**src/rtl/sparse_sample_player.sv**
```systemverilog
// Sparse sample player: rebuilds a dense, time-aligned sample stream from
// {start_time, run_length} descriptors and the run sample words.
//
// state | meaning
// IDLE  | stopped, timer held at 0, output invalid
// FETCH | waiting for the prefetch entry to hold a run descriptor
// WAIT  | run loaded, waiting for the timer to reach its start_time
// PLAY  | consuming one sample word per cycle for run_length cycles
// DONE  | final run finished, timer frozen, output zero
//
// Every start_time compare uses the timer value of the cycle that would be
// spent in PLAY (timer_q + 1 when deciding one cycle ahead). This keeps sample
// k of a run in PLAY exactly when timer == start_time + k, so the registered
// output appears one cycle later.
module sparse_sample_player #(
  parameter int SAMPLE_WIDTH     = 16,
  parameter int PARALLEL_SAMPLES = 1,
  parameter int CLOCK_WIDTH      = 48,
  parameter int LENGTH_WIDTH     = 16
) (
  input  logic                                     clk,
  input  logic                                     reset_n,
  input  logic                                     timestamps_in_valid_i,
  output logic                                     timestamps_in_ready_o,
  input  logic [CLOCK_WIDTH+LENGTH_WIDTH-1:0]      timestamps_in_data_i,
  input  logic                                     timestamps_in_last_i,
  input  logic                                     samples_in_valid_i,
  output logic                                     samples_in_ready_o,
  input  logic [SAMPLE_WIDTH*PARALLEL_SAMPLES-1:0] samples_in_data_i,
  input  logic                                     start_stop_valid_i,
  output logic                                     start_stop_ready_o,
  input  logic [1:0]                               start_stop_data_i,
  output logic                                     data_out_valid_o,
  output logic [SAMPLE_WIDTH*PARALLEL_SAMPLES-1:0] data_out_data_o,
  output logic                                     playback_done,
  output logic                                     underflow,
  output logic                                     late
);

  localparam int DW = SAMPLE_WIDTH * PARALLEL_SAMPLES;
  localparam logic [CLOCK_WIDTH-1:0]  T_ONE  = CLOCK_WIDTH'(1);
  localparam logic [LENGTH_WIDTH-1:0] L_ONE  = LENGTH_WIDTH'(1);
  localparam logic [LENGTH_WIDTH-1:0] L_ZERO = '0;

  typedef enum logic [2:0] {IDLE, FETCH, WAIT, PLAY, DONE} state_e;

  state_e                  state_q, state_d;
  logic [CLOCK_WIDTH-1:0]  timer_q, timer_d, next_time;
  logic                    ent_valid_q, ent_valid_d, ent_last_q, ent_last_d;
  logic [CLOCK_WIDTH-1:0]  ent_time_q, ent_time_d;
  logic [LENGTH_WIDTH-1:0] ent_len_q, ent_len_d;
  logic [CLOCK_WIDTH-1:0]  run_time_q, run_time_d;
  logic [LENGTH_WIDTH-1:0] rem_q, rem_d;
  logic                    run_last_q, run_last_d;
  logic [DW-1:0]           data_q, data_d;
  logic                    done_q, done_d, under_q, under_d, late_q, late_d;
  logic                    active, start_cmd, stop_cmd, launch;

  assign active    = (state_q == FETCH) || (state_q == WAIT) || (state_q == PLAY);
  assign start_cmd = start_stop_valid_i & start_stop_data_i[1];
  assign stop_cmd  = start_stop_valid_i & start_stop_data_i[0];
  assign next_time = timer_q + T_ONE;

  assign timestamps_in_ready_o = active & ~ent_valid_q;
  assign samples_in_ready_o    = (state_q == PLAY) & ~stop_cmd;
  assign start_stop_ready_o    = 1'b1;
  assign data_out_valid_o      = (state_q != IDLE);
  assign data_out_data_o       = data_q;
  assign playback_done         = done_q;
  assign underflow             = under_q;
  assign late                  = late_q;

  // Next-state, prefetch, run bookkeeping and output data selection.
  always_comb begin
    state_d     = state_q;
    timer_d     = timer_q;
    ent_valid_d = ent_valid_q;
    ent_time_d  = ent_time_q;
    ent_len_d   = ent_len_q;
    ent_last_d  = ent_last_q;
    run_time_d  = run_time_q;
    rem_d       = rem_q;
    run_last_d  = run_last_q;
    data_d      = '0;
    done_d      = done_q;
    under_d     = under_q;
    late_d      = late_q;
    launch      = 1'b0;

    if (active) timer_d = next_time;

    if (timestamps_in_ready_o && timestamps_in_valid_i) begin
      ent_valid_d = 1'b1;
      ent_time_d  = timestamps_in_data_i[CLOCK_WIDTH+LENGTH_WIDTH-1:LENGTH_WIDTH];
      ent_len_d   = timestamps_in_data_i[LENGTH_WIDTH-1:0];
      ent_last_d  = timestamps_in_last_i;
    end

    case (state_q)
      FETCH: begin
        if (ent_valid_q) begin
          if (ent_len_q == L_ZERO) begin
            ent_valid_d = 1'b0;
            if (ent_last_q) begin
              state_d = DONE;
              done_d  = 1'b1;
            end
          end else begin
            launch = 1'b1;
          end
        end
      end
      WAIT: begin
        if (next_time == run_time_q) state_d = PLAY;
      end
      PLAY: begin
        if (samples_in_valid_i) data_d = samples_in_data_i;
        else                    under_d = 1'b1;
        rem_d = rem_q - L_ONE;
        if (rem_q == L_ONE) begin
          if (run_last_q) begin
            state_d = DONE;
            done_d  = 1'b1;
          end else if (ent_valid_q && (ent_len_q != L_ZERO)) begin
            launch = 1'b1;
          end else begin
            // Zero-length leftovers are discarded by FETCH.
            state_d = FETCH;
          end
        end
      end
      default: ;
    endcase

    if (launch) begin
      ent_valid_d = 1'b0;
      run_time_d  = ent_time_q;
      rem_d       = ent_len_q;
      run_last_d  = ent_last_q;
      if (ent_time_q <= next_time) begin
        state_d = PLAY;
        if (ent_time_q < next_time) late_d = 1'b1;
      end else begin
        state_d = WAIT;
      end
    end

    if (start_cmd && ((state_q == IDLE) || (state_q == DONE))) begin
      state_d     = FETCH;
      timer_d     = '0;
      ent_valid_d = 1'b0;
      done_d      = 1'b0;
      under_d     = 1'b0;
      late_d      = 1'b0;
    end

    // Stop wins over a simultaneous start.
    if (stop_cmd) begin
      state_d     = IDLE;
      timer_d     = '0;
      ent_valid_d = 1'b0;
      data_d      = '0;
    end
  end

  // State and datapath registers with asynchronous clear.
  always_ff @(posedge clk or negedge reset_n) begin
    if (!reset_n) begin
      state_q     <= IDLE;
      timer_q     <= '0;
      ent_valid_q <= 1'b0;
      ent_time_q  <= '0;
      ent_len_q   <= '0;
      ent_last_q  <= 1'b0;
      run_time_q  <= '0;
      rem_q       <= '0;
      run_last_q  <= 1'b0;
      data_q      <= '0;
      done_q      <= 1'b0;
      under_q     <= 1'b0;
      late_q      <= 1'b0;
    end else begin
      state_q     <= state_d;
      timer_q     <= timer_d;
      ent_valid_q <= ent_valid_d;
      ent_time_q  <= ent_time_d;
      ent_len_q   <= ent_len_d;
      ent_last_q  <= ent_last_d;
      run_time_q  <= run_time_d;
      rem_q       <= rem_d;
      run_last_q  <= run_last_d;
      data_q      <= data_d;
      done_q      <= done_d;
      under_q     <= under_d;
      late_q      <= late_d;
    end
  end

endmodule

```
**config.mk**
```make
export PLATFORM = asap7
export DESIGN_NAME = sparse_sample_player
export DESIGN_NICKNAME = d
export VERILOG_FILES = /design/src/rtl/sparse_sample_player.sv
export SDC_FILE = /design/constraint.sdc
export NUM_CORES = 1
export LEC_CHECK = 0
export BUFFER_PORTS_ARGS = -buffer_cell BUFx2_ASAP7_75t_R
export CAP_MARGIN = 20
export CORE_MARGIN = 1
export CORE_UTILIZATION = 50
export CORNER = WC
export DETAILED_ROUTE_END_ITERATION = 10
export PLACE_DENSITY = 0.7
export SETUP_SLACK_MARGIN = 5.0
export SKIP_CTS_REPAIR_TIMING = 1
export SLEW_MARGIN = 20
export SYNTH_ARGS = -nofsm -noshare
export SYNTH_HDL_FRONTEND = slang
export SYNTH_SLANG_ARGS = --single-unit
```
**constraint.sdc**
```tcl
# times in ps, capacitances in fF
create_clock -name clk -period 2370 [get_ports clk]
set_clock_uncertainty 10 [all_clocks]
set_input_delay 592.5 -clock clk [delete_from_list [all_inputs] [get_ports clk]]
set_output_delay 592.5 -clock clk [all_outputs]
set_load 10 [all_outputs]
```
Word level (Yosys, flattened, before mapping):

Cells that the tools add are included.
Widths: inputs -> output; s select.

* bits in registers: 201
* latch bits: 0
* RAM bits: 0
* memory bits (read-only): 0
* output and inout port bits: 23
* memories: 0

* $add $sub $neg: 2
* $mul: 0
* div/mod/pow operators: 0
* order comparisons: 2
* eq/ne operators: 18
* shifts and indexed selects: 0
* mux-type cells: 47
* bitwise operators: 6
* reductions and logical operators: 22

Operator list (count)
* $mux 48: 3
* $mux 16: 5
* $add 48x1->48 const B: 1
* $eq 48x48->1: 1
* $le 48x48->1: 1
* $lt 48x48->1: 1
* $mux 3: 10
* $mux 1: 26
* $eq 16x1->1 const B: 1
* $logic_not 16->1: 1
* $reduce_bool 16->1: 1
* $sub 16x1->16 const B: 1
* $ne 5x3->1 const B: 3
* $ne 5x4->1 const B: 2
* $reduce_bool 2->1: 5
* $ne 3x2->1 const B: 3
* $pmux 3 s3: 1
* $reduce_bool 3->1: 3
* $reduce_and 7->1: 1
* $eq 3x2->1 const B: 2
* $ne 3x1->1 const B: 2
* $ne 6x5->1 const B: 1
* $reduce_and 6->1: 1
* $reduce_bool 6->1: 1
* other kinds (11): 20

Logic depth before layout (Yosys ltp):

Gate-level depths: netlist (run 1).

* word-level depth: 12
* gate-level depth with buffers: 14
* mapped depth without buffers: 11

Worst setup path after synthesis (run 1):

OpenSTA, ideal clock, no wires.

* path type: input -> output
* start point: in start_stop_valid_i
* end point: out samples_in_ready_o
* arrival time: 693.3 ps
* data required time: 1767.5 ps
* setup slack: 1074.2 ps
* stages: 2
* path buffers: 0
* cell sequence: NAND2x1 > AND2x2

* longest elaborated chain between the ends: 3

Ends and longest elaborated chain
* from (decl): line 30 `input logic start_stop_valid_i,`
* $and 1x1->1: line 61 `assign stop_cmd = start_stop_valid_i & start_stop_data_i[0];`
* $not 1->1: line 65 `assign samples_in_ready_o = (state_q == PLAY) & ~stop_cmd;`
* $and 1x1->1: line 65
* to (decl): line 28 `output logic samples_in_ready_o,`

No other way between the ends.

Worst setup path after layout (run 1):

Same ends and word-level chain as after synthesis.

==> load_flow_metrics.sql, run 1 <==
INSERT INTO impl_metrics (metric_group, metric, value, unit) VALUES
('clock_tree', 'clk_pin_slew_worst_paths', '23', 'ps'),
('floorplan', 'floorplan.initialDensity', '50.83', '%'),
('pwr', 'leakagePower', '1999', 'nW'),
('synthesis', 'syn_avg_cell_area', '0.1420', 'µm²'),
('floorplan', 'core', '361.3', 'µm²'),
('final_layout', 'num-nets-final', '1641', ''),
('floorplan', 'die_h', '21.16', 'µm'),
('sta', 'post-route-period-util', '57.95', '%'),
('detailed_routing', 'dr_total_vias', '13000', ''),
('floorplan', 'die_w', '21.16', 'µm'),
('global_routing', 'grtUsageTotal', '10.08', '%'),
('final_layout', 'fin_util', '57.22', '%'),
('floorplan', 'num_rows', '70', ''),
('synthesis', 'ys_seq_area_share', '41.49', '%'),
('floorplan', 'fp.dieArea', '447.9', 'µm²'),
('detailed_routing', 'routed_via_density', '7.597', ''),
('pwr', 'worst_vdd_rail_ir_drop', '582.3', 'µV'),
('placed_design', 'io_buffer_count', '109', ''),
('setup_path', 'setup.worst_path.class', 'input port to output port', ''),
('global_routing', 'grt_remaining_overflow', '0', ''),
('setup_path', 'critPathMaxFanout', '6', ''),
('synthesis', 'yosysWarnings', '1', ''),
('setup_path', 'path_cells', 'BUFx2 -> NAND2x1 -> AND2x2 -> BUFx2', ''),
('detailed_routing', 'm4RoutedLength', '337', 'µm'),
('synthesis', 'syn-cell-area', '183.6', 'µm²'),
('sta', 'worst_hold_slack', '77.15', 'ps'),
('setup_path', 'worst_r2r_startpoint', 'timer_q[2]', ''),
('final_layout', 'n_antenna_cell', '0', ''),
('run_status', 'run_status', 'completed', ''),
('pwr', 'finalPower', '0.3849', 'mW'),
('detailed_routing', 'total_length_of_routed_wires', '3803', 'µm'),
('final_layout', 'layout_commonest_cell', 'TIEHIx1_ASAP7_75t_R', ''),
('pwr', 'power_density', '1862', 'mW/mm²'),
('final_layout', 'fin_cells', '1711', ''),
('setup_path', 'start_point_of_the_critical_path', 'start_stop_valid_i', ''),
('sta', 'worst_slew_margin_rel', '28.47', '%'),
('setup_path', 'critPathCaptureType', 'output port', ''),
('placed_design', 'placedCellCount', '1662', ''),
('sta', 'tns', '0', 'ps'),
('synthesis', 'yosys_register_bits', '201', ''),
('placed_design', 'pre_cts_slack', '997.3', 'ps'),
('placed_design', 'globalplace.congestion', '0.5740', ''),
('sta', 'final_critical_path_setup_slack', '996.7', 'ps'),
('setup_path', 'timing.critical_path.mode_cell', 'BUFx2_ASAP7_75t_R', ''),
('floorplan', 'ios', '111', ''),
('synthesis', 'post_synth_inst_count', '1293', ''),
('sta', 'pins_over_slew_limit', '0', ''),
('final_layout', 'final_design_area_excluding_fillers', '206.7', 'µm²'),
('setup_path', 'cp_data_arrival_time', '771', 'ps'),
('clock_tree', 'clock_tree_from_tritoncts', 'built', ''),
('detailed_routing', 'drtIter0Drc', '334', ''),
('sta', 'rsz0062_at_grt', 'false', ''),
('detailed_routing', 'wire_length_on_m2', '1445', 'µm'),
('setup_path', 'cp-start-kind', 'input port', ''),
('global_routing', 'grt_max_degree', '76', ''),
('clock_tree', 'clock_path_buffers', '3', ''),
('setup_path', 'max_stage_delay', '56', 'ps'),
('clock_tree', 'numCtsBuffers', '27', ''),
('global_routing', 'wire_length_of_the_first_global_routing_pass', '6024', 'µm'),
('final_layout', 'final_layout_size_suffix_gt1_share', '29.47', '%'),
('setup_path', 'crit_required', '1768', 'ps'),
('synthesis', 'synthArstFlopShare', '100.0', '%'),
('setup_path', 'worst_path_max_delay_cell', 'BUFx2_ASAP7_75t_R', ''),
('global_routing', 'grt_pass1_vias', '11870', ''),
('worst_hold_path', 'hp-start', 'run_time_q[25]', ''),
('detailed_routing', 'wire_per_inst', '2.223', 'µm'),
('sta', 'fin_crit', '1373', 'ps'),
('clock_tree', 'worst_skew_pair.late_latency', '146', 'ps'),
('clock_tree', 'cts.htree.levels', '1', ''),
('detailed_routing', 'drt_first_pass_iters', '4', ''),
('clock_tree', 'cts_root_buffer', 'BUFx4_ASAP7_75t_R', '');
[cell families (layout without fill, tap and decap cells)]
group	after synthesis	after routing	synth area share, %
simple gates	413	413	21.08
compound gates	358	358	21.45
buf+inv	211	288	6.661
flops	201	201	41.49
xor+xnor	95	95	8.297
fa+ha+maj	14	14	1.000
other cells	1	202	0.02382
[power breakdown]
| group | switching [mW] | internal, mW | leakage, nW |
|---|---|---|---|
| Clock | 0.0295 | 0.0467 | 142 |
| Combinational | 0.0756 | 0.0891 | 1420 |
| Sequential | 0.0338 | 0.108 | 440 |
| Total | 0.139 | 0.244 | 2000 |
[worst max-delay path: cells and delay by family]
| kind | cells | cell delay (ps) |
|---|---|---|
| buffers and inverters | 2 | 90 |
| AND/OR/NAND/NOR | 2 | 87 |
[cell usage after synthesis, drive strengths merged (14+ instances only)]
cell       number  area (µm²)
DFFASRHQN     201       76.20
AO21          132       11.56
INV           118       5.161
NOR2           98       8.573
BUF            93       7.071
AND2           75       6.561
XNOR2          64       10.26
OA21           49       5.001
OR3            47       4.112
NAND2          46       4.024
AOI21          43       5.016
AND3           38       3.324
OAI21          36       4.199
OR4            33       3.368
XOR2           31       4.972
AO32           28       3.266
OR2            23       2.012
OA211          19       2.216
OR5            18       2.100
OAI22          15       2.187
MAJ            14       1.837
[sequential cells by signal, summed over array words and instances (netlist names)]
name and cells:
ent_len_q 16, ent_last_q 1, late 1, state_q 3, timer_q 48, run_last_q 1, ent_valid_q 1, rem_q 16
underflow 1, run_time_q 48, data_out_data_o 16, ent_time_q 48, playback_done 1
[area by class of cell]
type,count,area [µm²]
fillers,1989,154.5
clock buffers,44,7.305
clock inverters,3,0.2333
tie cells,202,8.835
multi-input cells,880,95.18
repair buffers,123,9.754
well taps,140,4.082
flip-flops and latches,201,76.20
inverters,118,5.161
[worst paths after layout]
check	end	slack (ps)	depth (start not counted)
setup / recovery	samples_in_ready_o	997	4
hold / removal	run_time_q[25]	77	1
setup reg to reg	state_q[0]	1352	11
hold reg to reg	run_time_q[25]	77	1
max in group asynchronous	ent_len_q[11]	1650	3
min in group asynchronous	ent_time_q[27]	443	1
[routing by layer]
layer  vias to the layer above  track usage, %  share of wire, %
M7                           -               0                 0
M6                           0               0                 0
M5                           0           2.401               3.6
M4                         129           2.203               8.9
M3                         741           20.89                50
M2                        7345           23.74                38
M1                        4784               -                 -
Note: power is estimated with default switching activity, not from simulation.
==> inputs of run 2 (changes only) <==
clock period = 1300 ps   (was 2370 ps; I/O delays follow)
==> run 2 against run 1 <==
  * Clock power up 65%
  * Wire length up 1.6%
  * Non-clock buffer count up 1
  * Combinational power up 83%
  * Cell count up 0.12%
  * Count of clock-buffer cells in the layout down 1
  * Utilization down 0.27 points
  * Global-route usage up 0.16 points
  * First-iteration DRC count up 26%
  * Hold slack better by 1.0 ps
  * Power up 79%
  * Flip-flop and latch count unchanged
==> load_flow_metrics.sql, run 2 (synthesized netlist as in run 1, its figures left out) <==
INSERT INTO impl_metrics (metric_group, metric, value, unit) VALUES
('floorplan', 'die_h', '21.16', 'µm'),
('setup_path', 'ff2ff_setup_slack', '302', 'ps'),
('setup_path', 'cp_data_arrival_time', '1103', 'ps'),
('global_routing', 'grt_remaining_overflow', '0', ''),
('sta', 'setup_violations', '0', ''),
('setup_path', 'critPathCaptureType', 'register', ''),
('clock_tree', 'numCtsBuffers', '27', ''),
('setup_path', 'critPathMaxFanout', '11', ''),
('final_layout', 'layout_commonest_cell', 'TIEHIx1_ASAP7_75t_R', ''),
('final_layout', 'final_layout_size_suffix_gt1_share', '29.56', '%'),
('final_layout', 'final_design_area_excluding_fillers', '205.8', 'µm²'),
('final_layout', 'fin_cells', '1713', ''),
('detailed_routing', 'm3_wirelength', '1936', 'µm'),
('final_layout', 'area_grow_syn2layout', '12.05', '%'),
('detailed_routing', 'm4RoutedLength', '369', 'µm'),
('sta', 'fin_crit', '998.3', 'ps'),
('clock_tree', 'cts.htree.levels', '1', ''),
('detailed_routing', 'wire_per_inst', '2.255', 'µm'),
('detailed_routing', 'drt_first_pass_iters', '5', ''),
('sta', 'pins_over_slew_limit', '0', ''),
('placed_design', 'hpwl', '2817', 'µm'),
('final_layout', 'final_cell_mix', '202 x TIEHIx1_ASAP7_75t_R, 201 x DFFASRHQNx1_ASAP7_75t_R, 130 x AO21x1_ASAP7_75t_R', ''),
('clock_tree', 'worst_skew_pair.late_latency', '149', 'ps'),
('detailed_routing', 'routed_via_density', '7.593', ''),
('final_layout', 'n_antenna_cell', '0', ''),
('detailed_routing', 'dr_total_vias', '13010', ''),
('detailed_routing', 'post_route_drc_violation_count', '0', ''),
('floorplan', 'core', '361.3', 'µm²'),
('job', 'maxCapViolCount', '0', ''),
('floorplan', 'fp.dieArea', '447.9', 'µm²'),
('pwr', 'worst_vdd_rail_ir_drop', '1052', 'µV'),
('run_status', 'run_status', 'completed', ''),
('setup_path', 'setup.worst_path.class', 'register to register', ''),
('sta', 'final_critical_path_setup_slack', '301.7', 'ps'),
('pwr', 'power_density', '3356', 'mW/mm²'),
('floorplan', 'floorplan.initialDensity', '50.83', '%'),
('sta', 'tns', '0', 'ps'),
('placed_design', 'io_buffer_count', '109', ''),
('sta', 'slew_at_the_pin_with_the_worst_max_slew_slack', '234.6', 'ps'),
('detailed_routing', 'antenna_left', '0', ''),
('detailed_routing', 'total_length_of_routed_wires', '3862', 'µm'),
('global_routing', 'grt_pass1_vias', '11950', ''),
('setup_path', 'worst_path_max_delay_cell', 'DFFASRHQNx1_ASAP7_75t_R', ''),
('global_routing', 'wire_length_of_the_first_global_routing_pass', '6085', 'µm'),
('setup_path', 'crit_required', '1405', 'ps'),
('placed_design', 'placedCellCount', '1665', ''),
('global_routing', 'grt_max_degree', '80', ''),
('placed_design', 'globalplace.congestion', '0.5996', ''),
('floorplan', 'num_rows', '70', ''),
('clock_tree', 'clock_sink_count', '201', ''),
('pwr', 'leakagePower', '1974', 'nW'),
('sta', 'post-route-period-util', '76.79', '%'),
('clock_tree', 'clock_path_buffers', '3', ''),
('clock_tree', 'clock_tree_from_tritoncts', 'built', ''),
('setup_path', 'cp-start-kind', 'register', ''),
('floorplan', 'die_w', '21.16', 'µm'),
('sta', 'final-hold-violation-count', '0', ''),
('clock_tree', 'cts_root_buffer', 'BUFx4_ASAP7_75t_R', ''),
('placed_design', 'post_dp_cell_area', '199.0', 'µm²'),
('detailed_routing', 'drtIter0Drc', '422', ''),
('setup_path', 'max_stage_delay', '146', 'ps'),
('setup_path', 'timing.critical_path.mode_cell', 'OR4x1_ASAP7_75t_R', ''),
('setup_path', 'path_cells', 'OR5x1 -> OR3x1 -> OR4x1 -> OR3x1 -> XNOR2x2 -> OR4x1 -> OR5x1 -> OR4x1 -> AO21x2 -> NAND2x1 -> AND3x1', ''),
('sta', 'rsz0062_at_grt', 'false', ''),
('floorplan', 'ios', '111', ''),
('clock_tree', 'clk_pin_slew_worst_paths', '23', 'ps'),
('placed_design', 'pre_cts_slack', '320.0', 'ps'),
('sta', 'max_freq', '1.002', 'GHz'),
('worst_hold_path', 'class_of_the_worst_hold_path', 'register to register', ''),
('global_routing', 'grtUsageTotal', '10.24', '%'),
('sta', 'worst_slew_margin_rel', '26.68', '%'),
('final_layout', 'top_regs', 'ent_time_q x48, run_time_q x48, timer_q x48', ''),
('final_layout', 'num-nets-final', '1642', ''),
('detailed_routing', 'wire_length_on_m2', '1416', 'µm');
[run 2: cell count changes in the layout (fill, tap and decap cells not counted), sizes merged]
cell,delta
INV,+2
[run 2: per-stage QoR]
step	hold slack [ps]	power (mW)	utilization [%]
final	78.18	0.6905	56.95
after global routing	80.99	0.7167	56.95
after CTS	78.52	0.6920	56.95
after detailed placement	78.50	0.5658	55.08
after global placement	76.64	0.5602	54.96
after floorplan	70.00	0.5201	-
[run 2: per-layer routing]
layer	track usage [%]	vias to the layer above
M1	-	4787
M2	24.20	7276
M3	21.13	805
M4	2.281	134
M5	2.401	4
M6	0	0
M7	0	-
[run 2: worst max-delay path, delay by kind of cell (launching register included)]
| kind | cells | cell delay [ps] |
|---|---|---|
| xor gates and xnor gates | 1 | 51 |
| and+or+nand+nor | 9 | 702 |
| DFF | 1 | 146 |
| AOI/OAI and AO/OA | 1 | 51 |
[run 2: power breakdown]
part | switching, mW | internal (mW) | total, mW
combinational | 0.139 | 0.164 | 0.304
sequential | 0.0630 | 0.197 | 0.261
clock | 0.0529 | 0.0725 | 0.126
[run 2: area by class of cell]
class                      count  area, µm²
timing repair buffer         124      9.564
clock inverter                 5     0.3645
clock buffer                  43      6.386
fill                        1976      155.5
tap                          140      4.082
inverter                     118      5.161
tie                          202      8.835
multi-input combinational    880      95.18
sequential                   201      76.20
[run 2: worst paths after layout]
path                       cells after the start             end            from
max                                           11      state_q[0]      timer_q[2]
min                                            1  run_time_q[28]  run_time_q[28]
max reg2reg                                   11      state_q[0]      timer_q[2]
min in group asynchronous                      1  ent_time_q[27]         reset_n
min reg2reg                                    1  run_time_q[28]  run_time_q[28]
max in group asynchronous                      2    ent_len_q[7]         reset_n
==> inputs of run 3 (changes only) <==
clock period = 1025 ps   (was 1300 ps; I/O delays follow)
==> run 3 against run 2 <==
  * Fmax is 4.7% higher
  * Die area stayed put
  * Critical path depth is 1 higher
  * First-iteration DRC count is 23% lower
  * Combinational power is 27% higher
  * Worst setup slack worse by 230 ps
  * Flip-flop and latch count stayed put
  * Register-to-register slack worse by 230 ps
  * Critical endpoint unchanged
==> load_flow_metrics.sql, run 3 (synthesized netlist as in run 1, its figures left out) <==
INSERT INTO impl_metrics (metric_group, metric, value, unit) VALUES
('detailed_routing', 'post_route_drc_violation_count', '0', ''),
('clock_tree', 'cts_root_buffer', 'BUFx4_ASAP7_75t_R', ''),
('floorplan', 'core', '361.3', 'µm²'),
('detailed_routing', 'antenna_left', '0', ''),
('sta', 'tns', '0', 'ps'),
('global_routing', 'grt_remaining_overflow', '0', ''),
('final_layout', 'area_grow_syn2layout', '12.70', '%'),
('final_layout', 'layout_commonest_cell', 'TIEHIx1_ASAP7_75t_R', ''),
('final_layout', 'n_antenna_cell', '0', ''),
('global_routing', 'grtUsageTotal', '10.20', '%'),
('placed_design', 'placedCellCount', '1667', ''),
('detailed_routing', 'dr_total_vias', '13020', ''),
('global_routing', 'grt_max_degree', '68', ''),
('setup_path', 'cp-start-kind', 'register', ''),
('setup_path', 'critPathMaxFanout', '12', ''),
('clock_tree', 'worst_skew_pair.late_latency', '149', 'ps'),
('sta', 'worst_slew_margin_rel', '27.33', '%'),
('final_layout', 'fin_util', '57.28', '%'),
('global_routing', 'grt_pass1_vias', '11570', ''),
('floorplan', 'die_w', '21.16', 'µm'),
('floorplan', 'num_rows', '70', ''),
('sta', 'max_freq', '1.049', 'GHz'),
('final_layout', 'final_design_area_excluding_fillers', '207.0', 'µm²'),
('setup_path', 'cp_data_arrival_time', '1062', 'ps'),
('detailed_routing', 'routed_via_density', '7.597', ''),
('setup_path', 'crit_required', '1133', 'ps'),
('clock_tree', 'numCtsBuffers', '26', ''),
('global_routing', 'wire_length_of_the_first_global_routing_pass', '6007', 'µm'),
('placed_design', 'hpwl', '2836', 'µm'),
('sta', 'final-hold-violation-count', '0', ''),
('pwr', 'leakagePower', '2006', 'nW'),
('sta', 'fin_crit', '953.7', 'ps'),
('clock_tree', 'clock_tree_from_tritoncts', 'built', ''),
('detailed_routing', 'total_length_of_routed_wires', '3884', 'µm'),
('sta', 'post-route-period-util', '93.04', '%'),
('pwr', 'cellInternalPower', '0.5650', 'mW'),
('clock_tree', 'clock_path_buffers', '3', ''),
('floorplan', 'ios', '111', ''),
('placed_design', 'post_dp_cell_area', '199.0', 'µm²'),
('pwr', 'power.net_switching', '0.3240', 'mW'),
('pwr', 'power.combinational.fraction', '43.4', '%'),
('pwr', 'power_density', '4305', 'mW/mm²'),
('floorplan', 'fp.dieArea', '447.9', 'µm²'),
('setup_path', 'critPathCaptureType', 'register', ''),
('pwr', 'worst_vdd_rail_ir_drop', '1334', 'µV'),
('pwr', 'power.share.switching', '36.36', '%'),
('sta', 'rsz0062_at_grt', 'false', ''),
('final_layout', 'num-nets-final', '1645', ''),
('placed_design', 'globalplace.congestion', '0.5998', ''),
('final_layout', 'fin_cells', '1714', ''),
('detailed_routing', 'drt_first_pass_iters', '4', ''),
('pwr', 'seq_power_share', '36.9', '%'),
('placed_design', 'io_buffer_count', '109', ''),
('pwr', 'pwr-share-clk', '19.6', '%'),
('detailed_routing', 'drtIter0Drc', '325', ''),
('setup_path', 'setup.worst_path.class', 'register to register', ''),
('final_layout', 'final_cell_mix', '202 x TIEHIx1_ASAP7_75t_R, 201 x DFFASRHQNx1_ASAP7_75t_R, 130 x AO21x1_ASAP7_75t_R', ''),
('final_layout', 'top_regs', 'ent_time_q x48, run_time_q x48, timer_q x48', ''),
('clock_tree', 'clk_pin_slew_worst_paths', '24', 'ps'),
('clock_tree', 'cts.htree.levels', '1', ''),
('detailed_routing', 'wire_per_inst', '2.266', 'µm'),
('sta', 'slew_at_the_pin_with_the_worst_max_slew_slack', '232.5', 'ps'),
('sta', 'pins_over_slew_limit', '0', ''),
('sta', 'setup_violations', '0', ''),
('run_status', 'run_status', 'completed', ''),
('clock_tree', 'clock_sink_count', '201', ''),
('final_layout', 'final_layout_size_suffix_gt1_share', '29.61', '%'),
('worst_hold_path', 'class_of_the_worst_hold_path', 'register to register', ''),
('floorplan', 'die_h', '21.16', 'µm'),
('job', 'maxCapViolCount', '0', ''),
('sta', 'worst_hold_slack', '75.12', 'ps'),
('floorplan', 'floorplan.initialDensity', '50.83', '%');
==> run 3: cell count changes in the layout (fill, tap and decap cells not counted) <==
cell	before	now
BUFx2_ASAP7_75t_R	123	124
BUFx4f_ASAP7_75t_R	3	0
BUFx8_ASAP7_75t_R	32	31
BUFx5_ASAP7_75t_R	3	2
BUFx10_ASAP7_75t_R	0	5
INVx4_ASAP7_75t_R	0	1
BUFx24_ASAP7_75t_R	0	1
INVx3_ASAP7_75t_R	5	0
BUFx12_ASAP7_75t_R	0	1
BUFx12f_ASAP7_75t_R	0	1
BUFx3_ASAP7_75t_R	1	2
==> run 3: worst paths after layout <==
check,from,endpoint,slack (ps),depth (start not counted)
max,timer_q[3],state_q[0],71,12
min,late,late,75,1
max reg2reg,timer_q[3],state_q[0],71,12
min reg2reg,late,late,75,1
max in group asynchronous,reset_n,ent_len_q[12],667,2
min in group asynchronous,reset_n,ent_time_q[31],109,1
==> run 3: stage by stage <==
| stage | setup slack, ps | power, mW |
|---|---|---|
| floorplan | 185.6 | 0.6591 |
| global placement | 97.29 | 0.7113 |
| detailed placement | 87.22 | 0.7163 |
| CTS | 84.63 | 0.8921 |
| global route | 57.68 | 0.9240 |
| finish | 71.30 | 0.8910 |
==> run 3: power groups by stage <==
| stage | registers, mW | logic, mW | clock network [mW] |
|---|---|---|---|
| after global placement | 0.331 | 0.381 | 0 |
| after global routing | 0.335 | 0.405 | 0.184 |
| after detailed placement | 0.331 | 0.385 | 0 |
| after CTS | 0.329 | 0.386 | 0.177 |
| after floorplan | 0.313 | 0.346 | 0 |
| final | 0.329 | 0.387 | 0.175 |
==> run 3: per-layer routing <==
layer	track usage (%)	part of all wire (%)	wire [µm]
M7	0	0	0
M6	0	0	0
M2	24.67	38	1472
M4	1.799	9.2	357
M3	20.80	49	1919
M5	2.598	3.5	134
==> run 3: worst max-delay path: stages, from the launching register on <==
cell and delay (ps):
DFFASRHQNx1_ASAP7_75t_R 137, OR5x1_ASAP7_75t_R 102, OR3x1_ASAP7_75t_R 93, BUFx2_ASAP7_75t_R 79, OR2x2_ASAP7_75t_R 63, AO32x1_ASAP7_75t_R 52, OR5x1_ASAP7_75t_R 74, OR4x1_ASAP7_75t_R 61
OR5x1_ASAP7_75t_R 65, OR4x1_ASAP7_75t_R 69, AO21x2_ASAP7_75t_R 52, NAND2x1_ASAP7_75t_R 20, AND3x1_ASAP7_75t_R 40
==> run 3: area by class of cell <==
class                      instances  area [µm²]
fill                            1935       154.3
multi-input combinational        880       95.18
sequential                       201       76.20
timing repair buffer             128       10.05
tie                              202       8.835
clock buffer                      44       7.377
inverter                         118       5.161
tap                              140       4.082
clock inverter                     1     0.08748
